The PDK used here is ASAP7 with modified .lib files: the timing, capacitance and power values were changed, while the .lef, .gds and wire RC files are unchanged. All results below are for the modified .lib, and differ from what the original PDK gives.

## config.mk

```make
export PLATFORM = asap7
export DESIGN_NAME = rs_issue_queue_flat
export DESIGN_NICKNAME = d
export VERILOG_FILES = /design/src/rtl/rs_issue_queue_if.sv /design/src/rtl/rs_issue_queue.sv /design/src/flat_wrapper.sv
export SDC_FILE = /design/constraint.sdc
export NUM_CORES = 1
export LEC_CHECK = 0
export BC_NLDM_LIB_FILES = /design/modified/asap7sc7p5t_AO_RVT_FF_nldm_211120.lib /design/modified/asap7sc7p5t_INVBUF_RVT_FF_nldm_220122.lib /design/modified/asap7sc7p5t_OA_RVT_FF_nldm_211120.lib /design/modified/asap7sc7p5t_SIMPLE_RVT_FF_nldm_211120.lib /design/modified/asap7sc7p5t_SEQ_RVT_FF_nldm_220123.lib
export BUFFER_PORTS_ARGS = -buffer_cell BUFx2_ASAP7_75t_R
export CELL_PAD_IN_SITES_DETAIL_PLACEMENT = 1
export CELL_PAD_IN_SITES_GLOBAL_PLACEMENT = 2
export CORE_ASPECT_RATIO = 0.9
export CORE_MARGIN = 1
export CORE_UTILIZATION = 42
export CORNER = BC
export CTS_CLUSTER_DIAMETER = 40
export DETAILED_ROUTE_END_ITERATION = 6
export PLACE_DENSITY = 0.92
export SYNTH_ARGS = -nofsm -noshare
export SYNTH_HDL_FRONTEND = slang
export SYNTH_SLANG_ARGS = --single-unit
```

## constraint.sdc

```tcl
# times in ps, capacitances in fF
create_clock -name clk_IN -period 470 [get_ports clk_IN]
set_input_delay 47 -clock clk_IN [delete_from_list [all_inputs] [get_ports clk_IN]]
set_output_delay 47 -clock clk_IN [all_outputs]
set_load 1 [all_outputs]
```

## src/rtl/rs_issue_queue_if.sv

```systemverilog
// Dispatch, wakeup, arbiter and issue signals of the 4-entry reservation station.
// master drives the queue inputs; slave is the queue itself.
interface rs_issue_queue_if;
  logic        dispatch_valid_IN;
  logic        dispatch_ready_OUT;
  logic [31:0] dispatch_payload_IN;
  logic [5:0]  dispatch_src1_tag_IN;
  logic [5:0]  dispatch_src2_tag_IN;
  logic        dispatch_src1_rdy_IN;
  logic        dispatch_src2_rdy_IN;
  logic        cdb_valid_IN;
  logic [5:0]  cdb_tag_IN;
  logic [3:0]  requests_OUT;
  logic [3:0]  grants_IN;
  logic        flush_IN;
  logic        issue_valid_OUT;
  logic [31:0] issue_payload_OUT;
  logic [1:0]  issue_slot_OUT;
  logic [2:0]  occupancy_OUT;

  modport master (
    output dispatch_valid_IN, dispatch_payload_IN, dispatch_src1_tag_IN, dispatch_src2_tag_IN,
           dispatch_src1_rdy_IN, dispatch_src2_rdy_IN, cdb_valid_IN, cdb_tag_IN, grants_IN, flush_IN,
    input  dispatch_ready_OUT, requests_OUT, issue_valid_OUT, issue_payload_OUT, issue_slot_OUT,
           occupancy_OUT
  );

  modport slave (
    input  dispatch_valid_IN, dispatch_payload_IN, dispatch_src1_tag_IN, dispatch_src2_tag_IN,
           dispatch_src1_rdy_IN, dispatch_src2_rdy_IN, cdb_valid_IN, cdb_tag_IN, grants_IN, flush_IN,
    output dispatch_ready_OUT, requests_OUT, issue_valid_OUT, issue_payload_OUT, issue_slot_OUT,
           occupancy_OUT
  );
endinterface

```

## src/rtl/rs_issue_queue.sv

```systemverilog
// 4-entry reservation station: CDB wakeup, request/grant issue, flush.
// Issue is registered 1 cycle after grant; dispatch stalls while all entries are valid or flushing.
module rs_issue_queue (
  input  logic            clk_IN,
  input  logic            rst_n_IN,
  rs_issue_queue_if.slave bus
);
  typedef struct packed {
    logic [31:0] payload;
    logic [5:0]  src1_tag;
    logic [5:0]  src2_tag;
    logic        src1_rdy;
    logic        src2_rdy;
  } entry_t;

  entry_t [3:0] ent_q, ent_d;
  logic [3:0]   valid_q, valid_d;
  logic         issue_valid_q, issue_valid_d;
  logic [31:0]  issue_payload_q, issue_payload_d;
  logic [1:0]   issue_slot_q, issue_slot_d;
  logic [2:0]   occ_q, occ_d;

  logic [3:0] req;
  logic [3:0] hon;
  logic [1:0] free_idx;
  logic [1:0] iss_idx;
  logic       dispatch_ready;
  logic       accept;

  function automatic logic cdb_hit(input logic [5:0] tag);
    return bus.cdb_valid_IN && (bus.cdb_tag_IN == tag);
  endfunction

  always_comb begin
    for (int i = 0; i < 4; i++) begin
      req[i] = valid_q[i] & ent_q[i].src1_rdy & ent_q[i].src2_rdy;
    end
  end

  assign dispatch_ready = ~(&valid_q) & ~bus.flush_IN;
  assign accept         = bus.dispatch_valid_IN & dispatch_ready;
  assign hon            = req & bus.grants_IN;

  // Descending scan so the lowest matching index is the one that sticks.
  always_comb begin
    free_idx = 2'd0;
    iss_idx  = 2'd0;
    for (int i = 3; i >= 0; i--) begin
      if (!valid_q[i]) free_idx = 2'(i);
      if (hon[i])      iss_idx  = 2'(i);
    end
  end

  always_comb begin
    valid_d         = valid_q;
    ent_d           = ent_q;
    issue_valid_d   = 1'b0;
    issue_payload_d = issue_payload_q;
    issue_slot_d    = issue_slot_q;
    if (bus.flush_IN) begin
      valid_d = '0;
      ent_d   = '0;
    end else begin
      for (int i = 0; i < 4; i++) begin
        if (valid_q[i] && cdb_hit(ent_q[i].src1_tag)) ent_d[i].src1_rdy = 1'b1;
        if (valid_q[i] && cdb_hit(ent_q[i].src2_tag)) ent_d[i].src2_rdy = 1'b1;
      end
      if (|hon) begin
        valid_d[iss_idx]          = 1'b0;
        ent_d[iss_idx].src1_rdy   = 1'b0;
        ent_d[iss_idx].src2_rdy   = 1'b0;
        issue_valid_d             = 1'b1;
        issue_payload_d           = ent_q[iss_idx].payload;
        issue_slot_d              = iss_idx;
      end
      // free_idx was invalid at cycle start, so it never collides with the issued slot.
      if (accept) begin
        valid_d[free_idx]          = 1'b1;
        ent_d[free_idx].payload    = bus.dispatch_payload_IN;
        ent_d[free_idx].src1_tag   = bus.dispatch_src1_tag_IN;
        ent_d[free_idx].src2_tag   = bus.dispatch_src2_tag_IN;
        ent_d[free_idx].src1_rdy   = bus.dispatch_src1_rdy_IN | cdb_hit(bus.dispatch_src1_tag_IN);
        ent_d[free_idx].src2_rdy   = bus.dispatch_src2_rdy_IN | cdb_hit(bus.dispatch_src2_tag_IN);
      end
    end
    occ_d = 3'd0;
    for (int i = 0; i < 4; i++) begin
      occ_d = occ_d + {2'b00, valid_d[i]};
    end
  end

  always_ff @(posedge clk_IN or negedge rst_n_IN) begin
    if (!rst_n_IN) begin
      ent_q           <= '0;
      valid_q         <= '0;
      issue_valid_q   <= 1'b0;
      issue_payload_q <= '0;
      issue_slot_q    <= '0;
      occ_q           <= '0;
    end else begin
      ent_q           <= ent_d;
      valid_q         <= valid_d;
      issue_valid_q   <= issue_valid_d;
      issue_payload_q <= issue_payload_d;
      issue_slot_q    <= issue_slot_d;
      occ_q           <= occ_d;
    end
  end

  assign bus.dispatch_ready_OUT = dispatch_ready;
  assign bus.requests_OUT       = req;
  assign bus.issue_valid_OUT    = issue_valid_q;
  assign bus.issue_payload_OUT  = issue_payload_q;
  assign bus.issue_slot_OUT     = issue_slot_q;
  assign bus.occupancy_OUT      = occ_q;
endmodule
```

## src/flat_wrapper.sv

```systemverilog
// flat-port wrapper written by rule: the top's interface ports become plain ports
module rs_issue_queue_flat 
  (clk_IN, rst_n_IN, bus_dispatch_valid_IN, bus_dispatch_payload_IN, bus_dispatch_src1_tag_IN, bus_dispatch_src2_tag_IN, bus_dispatch_src1_rdy_IN, bus_dispatch_src2_rdy_IN, bus_cdb_valid_IN, bus_cdb_tag_IN, bus_grants_IN, bus_flush_IN, bus_dispatch_ready_OUT, bus_requests_OUT, bus_issue_valid_OUT, bus_issue_payload_OUT, bus_issue_slot_OUT, bus_occupancy_OUT);
  rs_issue_queue_if bus_i ();
  input  logic clk_IN;
  input  logic rst_n_IN;
  input wire logic [$bits(bus_i.dispatch_valid_IN)-1:0] bus_dispatch_valid_IN;
  input wire logic [$bits(bus_i.dispatch_payload_IN)-1:0] bus_dispatch_payload_IN;
  input wire logic [$bits(bus_i.dispatch_src1_tag_IN)-1:0] bus_dispatch_src1_tag_IN;
  input wire logic [$bits(bus_i.dispatch_src2_tag_IN)-1:0] bus_dispatch_src2_tag_IN;
  input wire logic [$bits(bus_i.dispatch_src1_rdy_IN)-1:0] bus_dispatch_src1_rdy_IN;
  input wire logic [$bits(bus_i.dispatch_src2_rdy_IN)-1:0] bus_dispatch_src2_rdy_IN;
  input wire logic [$bits(bus_i.cdb_valid_IN)-1:0] bus_cdb_valid_IN;
  input wire logic [$bits(bus_i.cdb_tag_IN)-1:0] bus_cdb_tag_IN;
  input wire logic [$bits(bus_i.grants_IN)-1:0] bus_grants_IN;
  input wire logic [$bits(bus_i.flush_IN)-1:0] bus_flush_IN;
  output wire logic [$bits(bus_i.dispatch_ready_OUT)-1:0] bus_dispatch_ready_OUT;
  output wire logic [$bits(bus_i.requests_OUT)-1:0] bus_requests_OUT;
  output wire logic [$bits(bus_i.issue_valid_OUT)-1:0] bus_issue_valid_OUT;
  output wire logic [$bits(bus_i.issue_payload_OUT)-1:0] bus_issue_payload_OUT;
  output wire logic [$bits(bus_i.issue_slot_OUT)-1:0] bus_issue_slot_OUT;
  output wire logic [$bits(bus_i.occupancy_OUT)-1:0] bus_occupancy_OUT;
  assign bus_i.dispatch_valid_IN = bus_dispatch_valid_IN;
  assign bus_i.dispatch_payload_IN = bus_dispatch_payload_IN;
  assign bus_i.dispatch_src1_tag_IN = bus_dispatch_src1_tag_IN;
  assign bus_i.dispatch_src2_tag_IN = bus_dispatch_src2_tag_IN;
  assign bus_i.dispatch_src1_rdy_IN = bus_dispatch_src1_rdy_IN;
  assign bus_i.dispatch_src2_rdy_IN = bus_dispatch_src2_rdy_IN;
  assign bus_i.cdb_valid_IN = bus_cdb_valid_IN;
  assign bus_i.cdb_tag_IN = bus_cdb_tag_IN;
  assign bus_i.grants_IN = bus_grants_IN;
  assign bus_i.flush_IN = bus_flush_IN;
  assign bus_dispatch_ready_OUT = bus_i.dispatch_ready_OUT;
  assign bus_requests_OUT = bus_i.requests_OUT;
  assign bus_issue_valid_OUT = bus_i.issue_valid_OUT;
  assign bus_issue_payload_OUT = bus_i.issue_payload_OUT;
  assign bus_issue_slot_OUT = bus_i.issue_slot_OUT;
  assign bus_occupancy_OUT = bus_i.occupancy_OUT;
  rs_issue_queue u_core (.clk_IN(clk_IN), .rst_n_IN(rst_n_IN), .bus(bus_i));
endmodule
```

## asap7_excerpts/config.mk

```make
# Excerpt of asap7/config.mk
# The design's config.mk overrides what is set with ?=.
export DONT_USE_CELLS          = *x1p*_ASAP7* *xp*_ASAP7*
export DONT_USE_CELLS          += SDF* ICG*
export MIN_ROUTING_LAYER       ?= M2
export MIN_CLK_ROUTING_LAYER   ?= M4
export MAX_ROUTING_LAYER       ?= M7
```

## asap7_excerpts/tech.lef

```lef
# Excerpt of asap7/lef/asap7_tech_1x_201209.lef
LAYER M1
  TYPE ROUTING ;
  DIRECTION VERTICAL ;
  PITCH 0.036 ;
  WIDTH 0.018 ;
END M1
LAYER M2
  TYPE ROUTING ;
  DIRECTION HORIZONTAL ;
  WIDTH 0.018 ;
  PITCH 0.045 0.036 ;
END M2
LAYER M3
  TYPE ROUTING ;
  DIRECTION VERTICAL ;
  PITCH 0.036 ;
  WIDTH 0.018 ;
END M3
LAYER M4
  TYPE ROUTING ;
  DIRECTION HORIZONTAL ;
  PITCH 0.048 ;
  WIDTH 0.024 ;
END M4
LAYER M5
  TYPE ROUTING ;
  DIRECTION VERTICAL ;
  PITCH 0.048 ;
  WIDTH 0.024 ;
END M5
LAYER M6
  TYPE ROUTING ;
  DIRECTION HORIZONTAL ;
  PITCH 0.064 ;
  WIDTH 0.032 ;
END M6
LAYER M7
  TYPE ROUTING ;
  DIRECTION VERTICAL ;
  PITCH 0.064 ;
  WIDTH 0.032 ;
  TYPE ROUTING ;
  DIRECTION VERTICAL ;
END M7
# Excerpt of asap7/lef/asap7sc7p5t_28_R_1x_220121a.lef
SITE asap7sc7p5t
  CLASS CORE ;
  SIZE 0.054 BY 0.270 ;
END asap7sc7p5t
```

## asap7_excerpts/setRC.tcl

```tcl
# Excerpt of asap7/setRC.tcl
# kohm/um and fF/um, for estimates until the routed wires are extracted.
set_layer_rc -layer M2 -resistance 4.62311E-02 -capacitance 1.84542E-01
set_layer_rc -layer M3 -resistance 3.63251E-02 -capacitance 1.53955E-01
set_layer_rc -layer M4 -resistance 2.03083E-02 -capacitance 1.89434E-01
set_layer_rc -layer M5 -resistance 1.93005E-02 -capacitance 1.71593E-01
set_layer_rc -layer M6 -resistance 1.18619E-02 -capacitance 1.76146E-01
set_layer_rc -layer M7 -resistance 1.25311E-02 -capacitance 1.47030E-01
set_wire_rc -signal -resistance 3.23151E-02 -capacitance 1.73323E-01
set_wire_rc -clock -resistance 5.13971E-02 -capacitance 1.44549E-01
```

## asap7_excerpts/modified/cells.lib

```liberty
/* Modified .lib (not the original ASAP7 values) */
/* Excerpt of the modified library that the flow read. Cells: for some kinds of gate, the type with
   the most total area after synthesis of the first run. It also covers part of the worst setup path
   after layout of the first run. Delay tables are given for some arcs of that path, cut to the rows
   and columns near its slews and loads. Of an arc's conditions, only those that set its delay on
   the path are kept. Further tables are examples, with their first few index points only. Units and
   nominal conditions, the same in each file, are given once. Everything else is left out. */
/* /design/modified/asap7sc7p5t_AO_RVT_FF_nldm_211120.lib (modified) */
library (asap7sc7p5t_AO_RVT_FF_nldm_211120) {
  delay_model : table_lookup;
  capacitive_load_unit (1,ff);
  leakage_power_unit : "1pW";
  time_unit : "1ps";
  voltage_unit : "1V";
  input_threshold_pct_fall : 50;
  input_threshold_pct_rise : 50;
  nom_voltage : 0.77;
  output_threshold_pct_fall : 50;
  output_threshold_pct_rise : 50;
  slew_lower_threshold_pct_fall : 10;
  slew_lower_threshold_pct_rise : 10;
  slew_upper_threshold_pct_fall : 90;
  slew_upper_threshold_pct_rise : 90;
  lu_table_template (delay_template_7x7_x1) {
    variable_1 : input_net_transition;
    variable_2 : total_output_net_capacitance;
  }
  cell (AO32x1_ASAP7_75t_R) {
    area : 0.11664;
    leakage_power () {
      value : 110.227;
    }
    pin (Y) {
      direction : output;
      function : "(A1 * A2 * A3) + (B1 * B2)";
      timing () {
        related_pin : "A1";
        timing_sense : positive_unate;
        timing_type : combinational;
        cell_rise (delay_template_7x7_x1) {
          index_1 ("5, 10");
          index_2 ("0.72, 1.44, 2.88");
          values ( \
            "20.7352, 24.0443, 29.6813", \
            "22.4095, 25.7113, 31.3581" \
          );
        }
      }
    }
    pin (A1) {
      direction : input;
      capacitance : 0.611526;
    }
    pin (A2) {
      direction : input;
      capacitance : 0.516711;
    }
    pin (A3) {
      direction : input;
      capacitance : 0.569193;
    }
    pin (B1) {
      direction : input;
      capacitance : 0.5345;
    }
    pin (B2) {
      direction : input;
      capacitance : 0.487398;
    }
  }
}
/* /design/modified/asap7sc7p5t_INVBUF_RVT_FF_nldm_220122.lib (modified) */
library (asap7sc7p5t_INVBUF_RVT_FF_nldm_211120) {
  lu_table_template (delay_template_7x7_x1) {
    variable_1 : input_net_transition;
    variable_2 : total_output_net_capacitance;
  }
  cell (BUFx2_ASAP7_75t_R) {
    area : 0.0729;
    leakage_power () {
      value : 65.2339;
    }
    pin (Y) {
      direction : output;
      function : "A";
      timing () {
        related_pin : "A";
        timing_sense : positive_unate;
        timing_type : combinational;
        cell_rise (delay_template_7x7_x1) {
          index_1 ("5, 10, 20");
          index_2 ("1.44, 2.88");
          values ( \
            "13.4747, 15.9031", \
            "15.0938, 17.516", \
            "17.9631, 20.3702" \
          );
        }
      }
    }
    pin (A) {
      direction : input;
      capacitance : 0.444322;
    }
  }
  cell (INVx1_ASAP7_75t_R) {
    area : 0.04374;
    leakage_power () {
      value : 45.6627;
    }
    pin (Y) {
      direction : output;
      function : "!A";
      timing () {
        related_pin : "A";
        timing_sense : negative_unate;
        timing_type : combinational;
        cell_rise (delay_template_7x7_x1) {
          index_1 ("5, 10, 20");
          index_2 ("0.72, 1.44, 2.88");
          values ( \
            "5.40546, 7.46082, 11.4855", \
            "6.94372, 9.21103, 13.2176", \
            "9.12066, 12.1323, 16.878" \
          );
        }
      }
    }
    pin (A) {
      direction : input;
      capacitance : 0.676879;
    }
  }
}
/* /design/modified/asap7sc7p5t_OA_RVT_FF_nldm_211120.lib (modified) */
library (asap7sc7p5t_OA_RVT_FF_nldm_211120) {
  lu_table_template (delay_template_7x7_x1) {
    variable_1 : input_net_transition;
    variable_2 : total_output_net_capacitance;
  }
  power_lut_template (power_template_7x7_x1) {
    variable_1 : input_transition_time;
    variable_2 : total_output_net_capacitance;
  }
  cell (OA211x2_ASAP7_75t_R) {
    area : 0.11664;
    leakage_power () {
      value : 93.3895;
    }
    pin (Y) {
      direction : output;
      function : "(A1 * B * C) + (A2 * B * C)";
      timing () {
        related_pin : "A2";
        timing_sense : positive_unate;
        timing_type : combinational;
        cell_fall (delay_template_7x7_x1) {
          index_1 ("20, 40");
          index_2 ("1.44, 2.88, 5.76");
          values ( \
            "48.9747, 54.1017, 62.385", \
            "59.3488, 64.4339, 72.7602" \
          );
        }
      }
      internal_power () {
        related_pin : "C";
        when : "(!A1 * A2 * B)";
        rise_power (power_template_7x7_x1) {
          index_1 ("5, 10, 20");
          index_2 ("1.44, 2.88");
          values ( \
            "0.253965, 0.260604", \
            "0.251609, 0.258024", \
            "0.248686, 0.254105" \
          );
        }
      }
    }
    pin (A1) {
      direction : input;
      capacitance : 0.487049;
    }
    pin (A2) {
      direction : input;
      capacitance : 0.513377;
    }
    pin (B) {
      direction : input;
      capacitance : 0.393315;
    }
    pin (C) {
      direction : input;
      capacitance : 0.402535;
    }
  }
  cell (OAI21x1_ASAP7_75t_R) {
    area : 0.11664;
    pin (Y) {
      direction : output;
      function : "(!A1 * !A2) + (!B)";
      timing () {
        related_pin : "B";
        timing_sense : negative_unate;
        timing_type : combinational;
        when : "(!A1 * A2)";
        cell_rise (delay_template_7x7_x1) {
          index_1 ("20, 40");
          index_2 ("1.44, 2.88");
          values ( \
            "17.0883, 22.2918", \
            "22.6086, 29.7064" \
          );
        }
      }
    }
    pin (A1) {
      direction : input;
      capacitance : 1.11529;
    }
    pin (A2) {
      direction : input;
      capacitance : 0.971028;
    }
    pin (B) {
      direction : input;
      capacitance : 1.241;
    }
  }
}
/* /design/modified/asap7sc7p5t_SIMPLE_RVT_FF_nldm_211120.lib (modified) */
library (asap7sc7p5t_SIMPLE_RVT_FF_nldm_250407) {
  lu_table_template (delay_template_7x7) {
    variable_1 : input_net_transition;
    variable_2 : total_output_net_capacitance;
  }
  power_lut_template (power_template_7x7) {
    variable_1 : input_transition_time;
    variable_2 : total_output_net_capacitance;
  }
  cell (AND2x4_ASAP7_75t_R) {
    area : 0.1458;
    pin (Y) {
      direction : output;
      function : "(A * B)";
      timing () {
        related_pin : "A";
        timing_sense : positive_unate;
        timing_type : combinational;
        cell_fall (delay_template_7x7) {
          index_1 ("10, 20, 40");
          index_2 ("2.88, 5.76");
          values ( \
            "25.7123, 29.3052", \
            "31.0307, 34.6206", \
            "39.26, 43.0144" \
          );
        }
      }
    }
    pin (A) {
      direction : input;
      capacitance : 0.868783;
    }
    pin (B) {
      direction : input;
      capacitance : 0.837221;
    }
  }
  cell (AND3x1_ASAP7_75t_R) {
    area : 0.08748;
    cell_leakage_power : 78.0236;
    leakage_power () {
      value : 78.0236;
    }
    pin (Y) {
      direction : output;
      function : "(A * B * C)";
    }
    pin (A) {
      direction : input;
      capacitance : 0.503058;
    }
    pin (B) {
      direction : input;
      capacitance : 0.471584;
    }
    pin (C) {
      direction : input;
      capacitance : 0.496971;
    }
  }
  cell (FAx1_ASAP7_75t_R) {
    area : 0.20412;
    cell_leakage_power : 114.89;
    leakage_power () {
      value : 114.89;
    }
    pin (CON) {
      direction : output;
      function : "(!A * !B) + (!A * !CI) + (!B * !CI)";
      timing () {
        related_pin : "CI";
        timing_sense : negative_unate;
        timing_type : combinational;
        when : "(A * !B)";
        cell_fall (delay_template_7x7) {
          index_1 ("20, 40");
          index_2 ("0.72, 1.44, 2.88");
          values ( \
            "18.7211, 22.5772, 29.8896", \
            "23.4933, 28.5764, 37.1714" \
          );
        }
      }
    }
    pin (SN) {
      direction : output;
      function : "(A * B * !CI) + (A * !B * CI) + (!A * B * CI) + (!A * !B * !CI)";
    }
    pin (A) {
      direction : input;
      capacitance : 2.02285;
    }
    pin (B) {
      direction : input;
      capacitance : 2.21956;
    }
    pin (CI) {
      direction : input;
      capacitance : 1.63478;
    }
  }
  cell (NAND2x1_ASAP7_75t_R) {
    area : 0.08748;
    cell_leakage_power : 102.232;
    leakage_power () {
      value : 102.232;
    }
    pin (Y) {
      direction : output;
      function : "(!A) + (!B)";
      timing () {
        related_pin : "A";
        timing_sense : negative_unate;
        timing_type : combinational;
        cell_rise (delay_template_7x7) {
          index_1 ("5, 10");
          index_2 ("0.72, 1.44");
          values ( \
            "10.0814, 12.6844", \
            "12.2122, 14.8307" \
          );
        }
      }
      internal_power () {
        related_pin : "B";
        rise_power (power_template_7x7) {
          index_1 ("5, 10, 20");
          index_2 ("0.72, 1.44, 2.88");
          values ( \
            "0.157985, 0.172729, 0.186219", \
            "0.144092, 0.156883, 0.171762", \
            "0.13918, 0.146832, 0.157099" \
          );
        }
      }
    }
    pin (A) {
      direction : input;
      capacitance : 1.18688;
    }
    pin (B) {
      direction : input;
      capacitance : 1.1886;
    }
  }
  cell (NOR2x1_ASAP7_75t_R) {
    area : 0.08748;
    cell_leakage_power : 50.0015;
    leakage_power () {
      value : 50.0015;
    }
    pin (Y) {
      direction : output;
      function : "(!A * !B)";
      timing () {
        related_pin : "A";
        timing_sense : negative_unate;
        timing_type : combinational;
        cell_rise (delay_template_7x7) {
          index_1 ("5, 10");
          index_2 ("0.72, 1.44");
          values ( \
            "7.75681, 9.91643", \
            "9.1501, 11.3786" \
          );
        }
      }
    }
    pin (A) {
      direction : input;
      capacitance : 1.03497;
    }
    pin (B) {
      direction : input;
      capacitance : 1.04898;
    }
  }
  cell (OR3x1_ASAP7_75t_R) {
    area : 0.08748;
    cell_leakage_power : 53.877;
    leakage_power () {
      value : 53.877;
    }
    pin (Y) {
      direction : output;
      function : "(A) + (B) + (C)";
      timing () {
        related_pin : "C";
        timing_sense : positive_unate;
        timing_type : combinational;
        cell_fall (delay_template_7x7) {
          index_1 ("20, 40, 80");
          index_2 ("0.72, 1.44");
          values ( \
            "41.7668, 46.5434", \
            "46.5374, 51.4716", \
            "53.9847, 59.1206" \
          );
        }
      }
    }
    pin (A) {
      direction : input;
      capacitance : 0.68638;
    }
    pin (B) {
      direction : input;
      capacitance : 0.643846;
    }
    pin (C) {
      direction : input;
      capacitance : 0.678581;
    }
  }
  cell (TIEHIx1_ASAP7_75t_R) {
    area : 0.04374;
    cell_leakage_power : 0.639986;
    leakage_power () {
      value : 0.639986;
    }
    pin (H) {
      direction : output;
      function : "1";
    }
  }
  cell (XNOR2x2_ASAP7_75t_R) {
    area : 0.16038;
    cell_leakage_power : 148.19;
    leakage_power () {
      value : 148.19;
    }
    pin (Y) {
      direction : output;
      function : "(A * B) + (!A * !B)";
      timing () {
        related_pin : "A";
        timing_sense : non_unate;
        timing_type : combinational;
        cell_rise (delay_template_7x7) {
          index_1 ("5, 10, 20");
          index_2 ("1.44, 2.88, 5.76");
          values ( \
            "34.628, 38.4145, 45.2127", \
            "36.5575, 40.353, 47.1444", \
            "39.9345, 43.7253, 50.5342" \
          );
        }
      }
    }
    pin (A) {
      direction : input;
      capacitance : 0.876614;
    }
    pin (B) {
      direction : input;
      capacitance : 0.821615;
    }
  }
}
/* /design/modified/asap7sc7p5t_SEQ_RVT_FF_nldm_220123.lib (modified) */
library (asap7sc7p5t_SEQ_RVT_FF_nldm_220123) {
  lu_table_template (delay_template_7x7) {
    variable_1 : input_net_transition;
    variable_2 : total_output_net_capacitance;
  }
  power_lut_template (passive_power_template_7x1) {
    variable_1 : input_transition_time;
  }
  cell (DFFASRHQNx1_ASAP7_75t_R) {
    area : 0.37908;
    leakage_power () {
      value : 188.764;
    }
    pin (QN) {
      direction : output;
      function : "IQN";
      timing () {
        related_pin : "CLK";
        timing_sense : non_unate;
        timing_type : rising_edge;
        cell_fall (delay_template_7x7) {
          index_1 ("5, 10, 20, 40");
          index_2 ("1.44, 2.88, 5.76");
          values ( \
            "80.477, 93.0456, 112.216", \
            "83.536, 96.1061, 115.271", \
            "89.1001, 101.687, 120.853", \
            "97.3522, 109.921, 129.102" \
          );
        }
      }
    }
    pin (CLK) {
      direction : input;
      capacitance : 0.437742;
      internal_power () {
        when : "(!D * !RESETN * !SETN * !QN)";
        rise_power (passive_power_template_7x1) {
          index_1 ("5, 10, 20");
          values ( \
            "0.317775, 0.313177, 0.308723" \
          );
        }
      }
    }
    pin (D) {
      direction : input;
      capacitance : 0.542383;
    }
    pin (RESETN) {
      direction : input;
      capacitance : 0.698531;
    }
    pin (SETN) {
      direction : input;
      capacitance : 1.01308;
    }
    ff (IQN,IQNN) {
      clear : "!SETN";
      clocked_on : "CLK";
      next_state : "!D";
      preset : "!RESETN";
    }
  }
}
```

The following results are with the modified .lib, not the original.
### Word-level counts from Yosys, hierarchy flattened

Index checks and enable logic that the tools add are counted.

* register bits after elaboration: 226
* latch bits: 0
* RAM bits: 0
* ROM bits: 0
* input port bits: 61
* output and inout port bits: 43
* word-level logic and storage cells: 144
* memories: 0

* add/subtract/negate cells: 3
* multiply operators: 0
* div/mod/pow operators: 0
* order comparisons: 4
* equality and inequality tests: 10
* shift-type cells: 0
* mux-type cells: 61
* bitwise operators: 18
* reductions and logical operators: 23

Operators with widths (number)
* $bwmux 184: 7
* $mux 184: 4
* $demux 46 s2: 7
* $bmux 46 s2: 1
* $mux 46: 2
* $eq 6x6->1: 10
* $mux 1: 22
* $logic_and 1x1->1: 20
* $mux 2: 10
* $mux 4: 4
* $mux 14: 1
* $and 1x1->1: 10
* $and 4x4->4: 2
* $mux 8: 1
* $add 3x1->3: 2
* $lt 2x3->1 const B: 2
* $demux 1 s2: 2
* $ge 2x1->1 const B: 2
* $not 4->4: 1
* $or 4x4->4: 1
* $reduce_and 4->1: 1
* $reduce_or 4->1: 1
* $add 1x1->2: 1
* $not 1->1: 2
* other kinds (2): 3

### Depth between registers and ports, before layout

Gate-level depths: netlist of the first run.

* depth after elaboration: 22
* mapped depth: 11
* depth with buffers taken out: 9

### Worst setup path before layout of the first run

Ideal clock, no wire load.

* kind: register -> register
* from: register u_core.valid_q[0]
* to: register u_core.occ_q[1] (netlist: u_core.bus.occupancy_OUT[1])
* library setup time: 11.2 ps
* arrival: 427.2 ps
* data required time: 458.8 ps
* setup slack: 31.5 ps
* stages on the path, launching flop included: 11
* buffers on the path: 2
* period minus slack after synthesis: 438.5 ps
* cells stage by stage: DFFASRHQNx1 BUFx6f OR3x1 OA211x2 BUFx6f OA21x2 OR3x1 OAI21x1 FAx1 OR3x1 AND2x4

* cells in the longest elaborated chain, start to end: 18

RTL lines
* start, declared: line rs_issue_queue.sv:17 `logic [3:0] valid_q, valid_d;`
* start signal, assigned: line rs_issue_queue.sv:102 `valid_q <= valid_d;`
* $and 1x1->1 (2 in series): line rs_issue_queue.sv:36 `req[i] = valid_q[i] & ent_q[i].src1_rdy & ent_q[i].src2_rdy;`
* $and 4x4->4: line rs_issue_queue.sv:42 `assign hon = req & bus.grants_IN;`
* $mux 2: line rs_issue_queue.sv:50 `if (hon[i]) iss_idx = 2'(i);`
* $lt 2x3->1 (not written as such) or $ge 2x1->1 (tied branches): line rs_issue_queue.sv:69 `valid_d[iss_idx] = 1'b0;`
* $logic_and 1x1->1 (not written as such): line rs_issue_queue.sv:69
* $mux 1 (not written as such): line rs_issue_queue.sv:69
* $demux 1 s2: line rs_issue_queue.sv:69
* $not 4->4 (no source line)
* [... 2 more ...]
* $mux 4: line rs_issue_queue.sv:60 `if (bus.flush_IN) begin`
* $or 4x4->4 (no source line)
* $mux 4 *: line rs_issue_queue.sv:77 `if (accept) begin`
* $mux 4 *: line rs_issue_queue.sv:60
* $add 1x1->2: line rs_issue_queue.sv:88 `occ_d = occ_d + {2'b00, valid_d[i]};`
* $add 3x1->3: line rs_issue_queue.sv:88
* $add 3x1->3 *: line rs_issue_queue.sv:88
* via u_core.occ_d[1]: line rs_issue_queue.sv:21 `logic [2:0] occ_q, occ_d;`
* end signal, assigned: line rs_issue_queue.sv:99 `occ_q <= '0;`
* end signal, assigned: line rs_issue_queue.sv:106 `occ_q <= occ_d;`
* end, declared: line rs_issue_queue.sv:21

Mark *: on every way through the listed nets, which the timed path passes. The rest lies on a longest branch. The select of a mux whose other input is x is not followed.
A chain may end at the register's enable or synchronous reset.

### Worst setup path after layout of the first run

* from: register u_core.ent_q[1] (netlist bit)
* to: register u_core.occ_q[1] (netlist: u_core.bus.occupancy_OUT[1])

* cells in the longest elaborated chain, start to end: 18

RTL lines
* start, declared: line rs_issue_queue.sv:16 `entry_t [3:0] ent_q, ent_d;`
* start signal, assigned: line rs_issue_queue.sv:101 `ent_q <= ent_d;`
* $and 1x1->1 * (2 in series): line rs_issue_queue.sv:36
* $and 4x4->4 *: line rs_issue_queue.sv:42
* $mux 2: line rs_issue_queue.sv:50
* $lt 2x3->1 (not written as such) or $ge 2x1->1 (tied branches): line rs_issue_queue.sv:69
* $logic_and 1x1->1 (not written as such): line rs_issue_queue.sv:69
* $mux 1 (not written as such): line rs_issue_queue.sv:69
* $demux 1 s2: line rs_issue_queue.sv:69
* $not 4->4 (no source line)
* [... 2 more ...]
* $mux 4 *: line rs_issue_queue.sv:60
* $or 4x4->4 (no source line)
* $mux 4 *: line rs_issue_queue.sv:77
* $mux 4 *: line rs_issue_queue.sv:60
* $add 1x1->2: line rs_issue_queue.sv:88
* $add 3x1->3: line rs_issue_queue.sv:88
* $add 3x1->3 *: line rs_issue_queue.sv:88
* via u_core.occ_d[1]: line rs_issue_queue.sv:21

Marked as above.

### The excerpt's cells in the synthesized netlist of the first run

Instances and area
* DFFASRHQNx1: number 226, total area 85.672 um^2
* OA211x2: number 177, total area 20.645 um^2
* NAND2x1: number 183, total area 16.009 um^2
* XNOR2x2: number 57, total area 9.142 um^2
* BUFx2: number 108, total area 7.873 um^2
* INVx1: number 179, total area 7.829 um^2
* AND3x1: number 66, total area 5.774 um^2
* AO32x1: number 37, total area 4.316 um^2
* OR3x1: number 40, total area 3.499 um^2
* OAI21x1: number 5, total area 0.583 um^2
* NOR2x1: number 6, total area 0.525 um^2
* FAx1: number 1, total area 0.204 um^2
* AND2x4: number 1, total area 0.146 um^2
* TIEHIx1: number 1, total area 0.044 um^2
* types not in the excerpt (21): number 160, total area 17.948 um^2
* all cells: number 1247, total area 180.209 um^2

### Slew, load and delay along the final worst setup path of the first run

With extracted wires. A load is pins plus wire; the timer also models wire resistance, so a delay can differ from the table's value at that load.

* kind: register -> register
* clock arrival at the launching flip-flop: 63.8 ps

Arc by arc
* DFFASRHQNx1: pins CLK to QN, edges rise to fall, input wire delay 0.0 ps, input slew 13.0 ps, output load 2.37 fF, arc delay 93.3 ps, output arrival 157.0 ps
* OR3x1: pins B to Y, edges fall to fall, input wire delay 0.2 ps, input slew 48.9 ps, output load 2.22 fF, arc delay 60.2 ps, output arrival 217.4 ps
* OA211x2: pins A2 to Y, edges fall to fall, input wire delay 0.2 ps, input slew 32.0 ps, output load 1.46 fF, arc delay 55.3 ps, output arrival 272.9 ps
* OA21x2: pins A2 to Y, edges fall to fall, input wire delay 0.2 ps, input slew 20.5 ps, output load 3.62 fF, arc delay 45.7 ps, output arrival 318.8 ps
* OR3x1: pins C to Y, edges fall to fall, input wire delay 0.3 ps, input slew 25.5 ps, output load 1.38 fF, arc delay 47.4 ps, output arrival 366.5 ps
* OAI21x1: pins B to Y, edges fall to rise, input wire delay 0.1 ps, input slew 24.4 ps, output load 1.69 fF, arc delay 19.2 ps, output arrival 385.9 ps
* FAx1: pins CI to CON, edges rise to fall, input wire delay 0.1 ps, input slew 37.1 ps, output load 2.08 fF, arc delay 31.4 ps, output arrival 417.4 ps
* OR3x1: pins A to Y, edges fall to fall, input wire delay 0.1 ps, input slew 41.4 ps, output load 1.58 fF, arc delay 55.8 ps, output arrival 473.3 ps
* AND2x4: pins A to Y, edges fall to fall, input wire delay 0.0 ps, input slew 25.5 ps, output load 0.62 fF, arc delay 30.4 ps, output arrival 503.7 ps

* arrival: 503.8 ps
* data required time: 526.4 ps
* setup slack: 22.6 ps

The following results are with the modified .lib, not the original.
==> results of run 1 <==
==> worst max-delay path: stages (launching register included) <==
cell and delay (ps):
DFFASRHQNx1 93, OR3x1 60, OA211x2 55, OA21x2 46, OR3x1 47, OAI21x1 19
FAx1 31, OR3x1 56, AND2x4 30
==> registers in the layout (all words and copies together) (netlist names) <==
| name | count |
|---|---|
| u_core.ent_q | 184 |
| u_core.bus.occupancy_OUT | 3 |
| u_core.valid_q | 4 |
| u_core.bus.issue_payload_OUT | 32 |
| u_core.bus.issue_valid_OUT | 1 |
| u_core.bus.issue_slot_OUT | 2 |
==> cell families (layout without fill, tap and decap cells) <==
group / count (synthesis) / after routing
buf+inv: 297 / 340
other cells: 1 / 226
flops: 226 / 226
xor+xnor: 57 / 57
compound gates: 306 / 306
simple gates: 359 / 359
fa+ha+maj: 1 / 1
==> through the flow <==
step | instance area, um^2 | utilization, % | setup WS (ps) | power [mW] | hold WS, ps
6_report | 202.1 | 47.77 | 22.61 | 1.101 | 5.659
5_1_grt | 202.1 | 47.77 | 8.130 | 1.136 | 6.790
4_1_cts | 202.0 | 47.76 | 23.89 | 1.104 | 7.754
3_5_place_dp | 195.9 | 46.30 | 25.91 | 0.6310 | 59.70
3_3_place_gp | 195.9 | 46.30 | 31.65 | 0.6289 | 61.70
2_1_floorplan | 190.1 | - | 31.52 | 0.5803 | 13.36
==> power groups by stage <==
stage	combinational, mW	sequential [mW]	clock (mW)
3_3_place_gp	0.172	0.457	0
5_1_grt	0.187	0.449	0.500
2_1_floorplan	0.125	0.455	0
6_report	0.176	0.448	0.476
4_1_cts	0.175	0.448	0.480
3_5_place_dp	0.174	0.457	0
==> metal layers <==
layer / part of all wire (%) / global-route usage (%) / wire length, um / vias to the layer above
M7: 0 / 0 / 0 / -
M6: 0 / 0 / 0 / 0
M5: 2.7 / 1.753 / 122 / 0
M4: 11 / 2.378 / 474 / 108
M3: 50 / 21.54 / 2239 / 876
M2: 36 / 24.81 / 1614 / 7625
M1: - / - / - / 4567
==> cell usage after synthesis, types with 2 or more instances <==
cell type | n | share of area, %
DFFASRHQNx1 | 226 | 48
NAND2x1 | 183 | 8.9
INVx1 | 179 | 4.3
OA211x2 | 177 | 11
BUFx2 | 108 | 4.4
AND3x1 | 66 | 3.2
XNOR2x2 | 57 | 5.1
OR3x1 | 40 | 1.9
AO21x1 | 37 | 1.8
AO32x1 | 37 | 2.4
AND4x1 | 36 | 2.0
OA22x2 | 32 | 2.6
OR5x1 | 9 | 0.58
OR4x1 | 8 | 0.45
BUFx3 | 6 | 0.29
NOR2x1 | 6 | 0.29
OA21x2 | 6 | 0.34
OAI21x1 | 5 | 0.32
OR2x2 | 4 | 0.19
AOI22x1 | 3 | 0.24
AND2x2 | 2 | 0.097
AO22x1 | 2 | 0.15
AOI211x1 | 2 | 0.19
AOI21x1 | 2 | 0.13
BUFx6f | 2 | 0.16
INVx2 | 2 | 0.065
NOR3x1 | 2 | 0.18
==> final timing paths <==
path	to	slack [ps]	depth (start not counted)	startpoint
worst max-delay path	u_core.bus.occupancy_OUT[1]	23	8	u_core.ent_q[1]
worst min-delay path	u_core.ent_q[69]	6	4	rst_n_IN
worst max register to register	u_core.bus.occupancy_OUT[1]	23	8	u_core.ent_q[1]
worst min register to register	u_core.bus.issue_slot_OUT[0]	79	1	u_core.bus.issue_slot_OUT[0]
max in group asynchronous	u_core.ent_q[26]	299	5	rst_n_IN
min in group clk_IN	u_core.bus.issue_slot_OUT[0]	10	3	bus_grants_IN[2]
==> area by class of cell <==
type | count | area [um^2]
Sequential cell | 226 | 85.67
Tie cell | 226 | 9.885
Clock inverter | 3 | 0.4374
Fill cell | 2697 | 220.9
Clock buffer | 23 | 5.453
Multi-Input combinational cell | 723 | 77.94
Tap cell | 144 | 4.199
Timing Repair Buffer | 133 | 10.56
Inverter | 181 | 7.961
==> results.py, run 1 <==
metrics = {
    "outcome": {
        "status": "completed",
    },
    "timing": {
        "worstMarginPinSlew_ps": 307.3,
        "finClkSkew_ps": 5.090,
        "period_share_pct": 95.19,
        "fin_tns_setup_ps": 0,
        "max_freq_mhz": 2235,
        "finalSetupViolations": 0,
        "hold_viol": 0,
        "rsz0062_at_grt": "false",
        "min_period_ps": 447.4,
        "drv_slew": 0,
        "slew_headroom_pct": 3.958,
    },
    "setup_path": {
        "endpoint_kind": "flop",
        "critPathKind": "flop to flop",
        "path_max_fanout": 4,
        "crit_required_ps": 526,
        "crit_arrival_ps": 504,
        "worstSetupStartpointType": "flop",
    },
    "placement": {
        "dp_hpwl_um": 2689,
        "gp_congestion": 0.5324,
        "place_inst": 1628,
        "port_buffers": 103,
    },
    "clock_network": {
        "tritoncts": "done",
        "cts_sinks": 226,
        "ctsHoldBuffers": 4,
        "post-cts-setup-buffers": 0,
        "htreeDepth": 1,
        "ctsResizeCount": 0,
        "cts_buffers": 16,
        "root_buffer": "BUFx8",
        "clk_path_buf_depth": 3,
        "clkLatencyLatePin_ps": 64,
        "clkTransAtPathRegs_ps": 13,
    },
    "global_routing": {
        "grt_max_degree": 112,
        "overflow": 0,
        "grt_pass1_wl_um": 6823,
        "grt_pass1_vias": 12230,
        "grt_usage_pct": 10.36,
    },
    "worst_hold_path": {
        "min_path_type": "input pin to async pin",
    },
    "synth": {
        "async_reset_ff_share_pct": 100.0,
        "ys_seq_area_share_pct": 47.54,
        "synth_compound_area_share_pct": 19.85,
        "synth_adder_area_share_pct": 0.1133,
        "ys_ff_latch": 226,
        "synth-simple-area-share_pct": 18.17,
        "syn_avg_cell_area_um2": 0.1445,
        "synth_comb_area_leader": "compound AO/OA/AOI/OAI gates",
        "ys_types": 35,
        "synth_area_um2": 180.2,
        "synth_ff_type": "DFFASRHQNx1",
        "ys_warn_count": 1,
        "yosys.area_share.xor_xnor_pct": 5.073,
        "synth_cells": 1247,
    },
    "route": {
        "drc": 0,
        "viasPerCell": 7.942,
        "drt_iter0_markers": 272,
        "first_pass_iters": 4,
        "drt-total-wl_um": 4451,
        "wl_per_cell_um": 2.683,
        "ant_nets": 0,
        "vias": 13180,
    },
    "power": {
        "ir_drop_v": 0.003194,
        "intPower_mw": 0.7459,
        "p_leak_nw": 99.58,
        "clkPwrFrac_pct": 43.3,
        "pwr-share-comb_pct": 16.0,
        "p_seq_share_pct": 40.7,
        "power_density_mw_per_mm2": 5446,
        "p_sw_share_pct": 32.22,
        "p_sw_mw": 0.3546,
    },
    "layout": {
        "drive_above_1_share_pct": 29.57,
        "mostFrequentLayoutCells": "226 x DFFASRHQNx1, 226 x TIEHIx1, 183 x NAND2x1",
        "area_growth_pct": 12.15,
        "nNetsFinal": 1569,
        "num_antenna_cells": 0,
        "instances_no_fill": 1659,
    },
    "floorplanning": {
        "start_util_pct": 42.60,
        "die_h_um": 21.65,
        "rows": 72,
        "die_area_um2": 516.0,
        "core-area_um2": 423.1,
        "die_w_um": 23.83,
        "io_pins": 104,
    },
    "run": {
        "cap_violations": 0,
    },
}
Power figures use the tool's default switching activity.
==> run 2, diff against run 1 <==
- CORE_UTILIZATION: 42 -> 43
- CTS_BUF_LIST: unset -> BUFx2_ASAP7_75t_R
- PLACE_DENSITY: 0.92 -> 0.94
The following results are with the modified .lib, not the original.
==> results.py, run 2 (same netlist as run 1, synthesis figures left out) <==
metrics = {
    "outcome": {
        "status": "completed",
    },
    "setup_path": {
        "critPathKind": "flop to flop",
        "crit_required_ps": 535,
        "crit_start": "u_core.ent_q[1]",
        "crit_arrival_ps": 524,
        "worstSetupStartpointType": "flop",
        "path_max_fanout": 4,
        "crit_chain": "OR3x1 > OA211x2 > OA21x2 > OR3x1 > OAI21x1 > FAx1 > OR3x1 > AND2x4",
        "r2r_start": "u_core.ent_q[1]",
        "crit_buf_inv": 0,
        "cp_common_cell": "OR3x1",
        "crit_family": "simple AND/OR/NAND/NOR gates",
        "endpoint_kind": "flop",
        "max_stage_delay_ps": 96,
        "cpMaxStageDelayCell": "DFFASRHQNx1",
    },
    "clock_network": {
        "cts_sinks": 226,
        "tritoncts": "done",
        "ctsResizeCount": 0,
        "cts_buffers": 46,
        "htreeDepth": 2,
        "root_buffer": "BUFx2",
        "ctsHoldBuffers": 20,
        "post-cts-setup-buffers": 0,
        "clkTransAtPathRegs_ps": 17,
        "clk_path_buf_depth": 3,
        "clkLatencyLatePin_ps": 73,
    },
    "placement": {
        "place_inst": 1626,
        "place_ws_ps": 22.03,
        "dp_hpwl_um": 2669,
        "port_buffers": 103,
        "dpl_cell_area_um2": 195.7,
        "gp_congestion": 0.5475,
    },
    "layout": {
        "fillers": 2786,
        "fin_area_um2": 204.9,
        "drive_above_1_share_pct": 33.52,
        "mostFrequentLayoutCells": "226 x DFFASRHQNx1, 226 x TIEHIx1, 225 x BUFx2",
        "post-route-util_pct": 49.60,
        "area_growth_pct": 13.69,
        "num_antenna_cells": 0,
        "largest_reg_flops": 184,
        "regMostFlops": "u_core.ent_q",
        "nNetsFinal": 1646,
        "instances_no_fill": 1753,
    },
    "route": {
        "ant_nets": 0,
        "drc": 0,
        "wl_m4_um": 502,
        "drt-total-wl_um": 4446,
        "vias": 13400,
        "first_pass_iters": 4,
        "m3WireLength_um": 2237,
        "wl_per_cell_um": 2.536,
        "wl_m2_um": 1570,
        "drt_iter0_markers": 326,
        "viasPerCell": 7.645,
    },
    "floorplanning": {
        "start_util_pct": 43.63,
        "io_pins": 104,
        "die_h_um": 21.42,
        "die_area_um2": 505.1,
        "die_w_um": 23.58,
        "core-area_um2": 413.0,
        "rows": 71,
    },
    "run": {
        "cap_violations": 0,
    },
    "global_routing": {
        "overflow": 0,
        "grt_pass1_wl_um": 6792,
        "grt_usage_pct": 10.53,
        "grt_pass1_vias": 12330,
        "grt_max_degree": 101,
    },
    "timing": {
        "max_freq_mhz": 2180,
        "holdWs_ps": 11.24,
        "rsz0062_at_grt": "false",
        "final.setup.worst_slack_ps": 11.34,
        "slew_headroom_pct": 13.59,
        "drv_slew": 0,
        "fin_tns_setup_ps": 0,
        "finClkSkew_ps": 6.382,
        "period_share_pct": 97.59,
        "min_period_ps": 458.7,
        "worstMarginPinSlew_ps": 276.5,
        "hold_viol": 0,
        "finalSetupViolations": 0,
    },
    "power": {
        "p_leak_nw": 99.21,
        "ir_drop_v": 0.001905,
        "finalPower_mw": 1.018,
        "power_density_mw_per_mm2": 4971,
    },
    "worst_hold_path": {
        "min_from": "bus_dispatch_src1_tag_IN[5]",
        "min_path_type": "input pin to flop",
    },
}
-- run 2: path summary, 6_finish.rpt --
path                                                     end  slack [ps]  depth (start not counted)
worst min-delay path                       u_core.ent_q[105]          11                          2
worst max register to register   u_core.bus.occupancy_OUT[1]          11                          8
worst min register to register  u_core.bus.issue_slot_OUT[0]          83                          1
min in group asynchronous                  u_core.valid_q[2]          14                          6
worst max-delay path             u_core.bus.occupancy_OUT[1]          11                          8
max in group asynchronous                  u_core.ent_q[113]         341                          6
-- run 2: final cells by class --
| type | instances | area [um^2] | area share, % |
|---|---|---|---|
| clock buffers | 71 | 5.176 | 2.526 |
| clock inverters | 4 | 0.1750 | 0.08540 |
| inverters | 181 | 7.961 | 3.886 |
| flip-flops and latches | 226 | 85.67 | 41.82 |
| well taps | 142 | 4.141 | 2.021 |
| repair buffers | 180 | 13.92 | 6.796 |
| tie cells | 226 | 9.885 | 4.825 |
| multi-input cells | 723 | 77.94 | 38.04 |
-- run 2: per-layer routing --
layer	global-route usage [%]	share of wire (%)
M2	24.07	35
M3	21.80	50
M4	3.146	11
M5	2.420	3.0
M6	0	0
M7	0	0.022
-- run 2: where the power goes --
part           internal, mW  leakage, nW  total, mW  switching [mW]
logic                0.0789         74.0      0.182           0.103
registers             0.431         22.8      0.446          0.0151
clock network         0.147         2.41      0.391           0.243
total                 0.657         99.2       1.02           0.361
==> run 3, diff against run 2 <==
- CORE_ASPECT_RATIO: 0.9 -> unset
- SKIP_LAST_GASP: unset -> 1
The following results are with the modified .lib, not the original.
==> results.py, run 3 (same netlist as run 1, synthesis figures left out) <==
metrics = {
    "global_routing": {
        "grt_usage_pct": 10.64,
        "grt_max_degree": 90,
        "overflow": 0,
        "grt_pass1_vias": 12290,
        "grt_pass1_wl_um": 6864,
    },
    "setup_path": {
        "max_stage_delay_ps": 116,
        "r2r_start": "u_core.valid_q[0]",
        "critPathKind": "flop to flop",
        "path_max_fanout": 89,
        "reg2reg_depth": 5,
        "crit_family": "compound AO/OA/AOI/OAI gates",
        "crit_chain": "BUFx3 > OR3x1 > OR4x2 > BUFx6f > OA211x2",
        "worstSetupStartpointType": "flop",
        "crit_start": "u_core.valid_q[0]",
        "r2r-end": "u_core.ent_q[176]",
        "crit_buf_inv": 2,
        "crit_required_ps": 525,
        "endpoint_kind": "flop",
        "crit_arrival_ps": 526,
        "cpMaxStageDelayCell": "OA211x2",
        "rrSetupSlack_ps": -0.4,
        "path_depth": 5,
        "critical_path.endpoint": "u_core.ent_q[176]",
    },
    "layout": {
        "regMostFlops": "u_core.ent_q",
        "largest_reg_flops": 184,
        "post-route-util_pct": 49.58,
        "area_growth_pct": 13.72,
        "nNetsFinal": 1645,
        "drive_above_1_share_pct": 33.27,
        "num_antenna_cells": 0,
        "fillers": 2809,
        "register_area_um2": 85.67,
        "mostFrequentLayoutCells": "226 x DFFASRHQNx1, 226 x TIEHIx1, 221 x BUFx2",
        "multiInputGateArea_um2": 77.94,
        "fin_area_um2": 204.9,
    },
    "floorplanning": {
        "io_pins": 104,
        "die_area_um2": 504.9,
        "die_w_um": 22.47,
        "start_util_pct": 43.60,
        "rows": 75,
        "core-area_um2": 413.3,
        "die_h_um": 22.47,
    },
    "power": {
        "p_sw_mw": 0.3628,
        "power_density_mw_per_mm2": 4967,
        "p_sw_share_pct": 35.65,
        "p_seq_share_pct": 43.8,
        "ir_drop_v": 0.001389,
        "pwr-share-comb_pct": 17.9,
        "finalPower_mw": 1.018,
        "intPower_mw": 0.6549,
        "p_leak_nw": 99.15,
        "clkPwrFrac_pct": 38.3,
    },
    "route": {
        "wl_per_cell_um": 2.557,
        "m3WireLength_um": 2273,
        "drt_iter0_markers": 317,
        "drt-total-wl_um": 4503,
        "ant_nets": 0,
        "vias": 13470,
        "viasPerCell": 7.651,
        "drc": 0,
        "first_pass_iters": 4,
        "wl_m4_um": 490,
        "wl_m2_um": 1617,
    },
    "placement": {
        "dp_hpwl_um": 2717,
        "dpl_cell_area_um2": 195.8,
        "place_ws_ps": 31.26,
        "port_buffers": 103,
        "gp_congestion": 0.5695,
    },
    "timing": {
        "period_share_pct": 100.1,
        "finClkSkew_ps": 5.621,
        "min_period_ps": 470.4,
        "drv_slew": 0,
        "final.setup.worst_slack_ps": -0.4442,
        "slew_headroom_pct": 8.454,
        "finalSetupViolations": 1,
        "worstMarginPinSlew_ps": 292.9,
        "rsz0062_at_grt": "false",
        "hold_viol": 0,
        "max_freq_mhz": 2126,
    },
    "worst_hold_path": {
        "min_path_type": "input pin to async pin",
    },
    "outcome": {
        "status": "finished with violations",
        "violations": "negative setup slack",
    },
    "clock_network": {
        "ctsResizeCount": 0,
        "root_buffer": "BUFx2",
        "tritoncts": "done",
        "clkLatencyLatePin_ps": 72,
        "clkTransAtPathRegs_ps": 16,
        "htreeDepth": 2,
        "clk_path_buf_depth": 3,
        "cts_sinks": 226,
        "cts_buffers": 47,
    },
    "run": {
        "cap_violations": 0,
    },
}
## run 3: changes by cell type in the layout (fill, tap and decap cells not counted)
| cell | previous run | this run |
|---|---|---|
| BUFx6f | 7 | 6 |
| INVx1 | 182 | 186 |
| BUFx3 | 18 | 19 |
| BUFx2 | 225 | 221 |
## run 3: per-stage QoR
| step | hold slack, ps | cells | TNS, ps |
|---|---|---|---|
| floorplan | 13.36 | 1472 | 0 |
| global placement | 54.09 | 1633 | 0 |
| detailed placement | 53.50 | 1633 | 0 |
| CTS | 0.09554 | 1731 | 0 |
| global route | 1.188 | 1761 | 0 |
| finish | 7.110 | 1761 | -0.4442 |
## run 3: timing repair
item,in CTS,in global routing
hold endpoints to repair,109,115
hold buffers,21,29
setup endpoints to repair,0,15
setup buffers,0,1
## run 3: area by class of cell
cell class              count  share of cell area [%]
clock buffers              69                   2.454
clock inverters             8                  0.1707
inverters                 181                   3.884
multi-input cells         723                   38.03
flip-flops and latches    226                   41.80
well taps                 150                   2.134
tie cells                 226                   4.824
repair buffers            178                   6.695
## run 3: worst min path at each step
stage                                            end  depth (start not counted)
floorplan            u_core.bus.issue_payload_OUT[0]                          0
global route                         u_core.ent_q[1]                          3
detailed placement                  u_core.ent_q[77]                          1
CTS                                u_core.ent_q[181]                          2
global placement    u_core.bus.issue_payload_OUT[18]                          1
finish                             u_core.ent_q[102]                          5
## run 3: worst register-to-register path: cells and delay by family (launching register included)
| kind | cells | stage delay [ps] |
|---|---|---|
| AOI/OAI and AO/OA | 1 | 201 |
| DFF | 1 | 85 |
| and+or+nand+nor | 2 | 112 |
| buffers and inverters | 2 | 58 |
## run 3: metal layers
layer / vias up / track usage, % / share of wire (%)
M1: 4739 / - / -
M7: - / 0 / 0
M6: 0 / 0 / 0
M3: 892 / 22.01 / 50
M2: 7704 / 24.64 / 36
M5: 0 / 2.249 / 2.7
M4: 139 / 3.142 / 11
## run 3: power groups by stage
| stage | clock network [mW] | logic (mW) | registers, mW |
|---|---|---|---|
| floorplan | 0 | 0.125 | 0.455 |
| global placement | 0 | 0.171 | 0.457 |
| detailed placement | 0 | 0.173 | 0.457 |
| CTS | 0.395 | 0.177 | 0.446 |
| global route | 0.424 | 0.193 | 0.447 |
| finish | 0.390 | 0.182 | 0.446 |
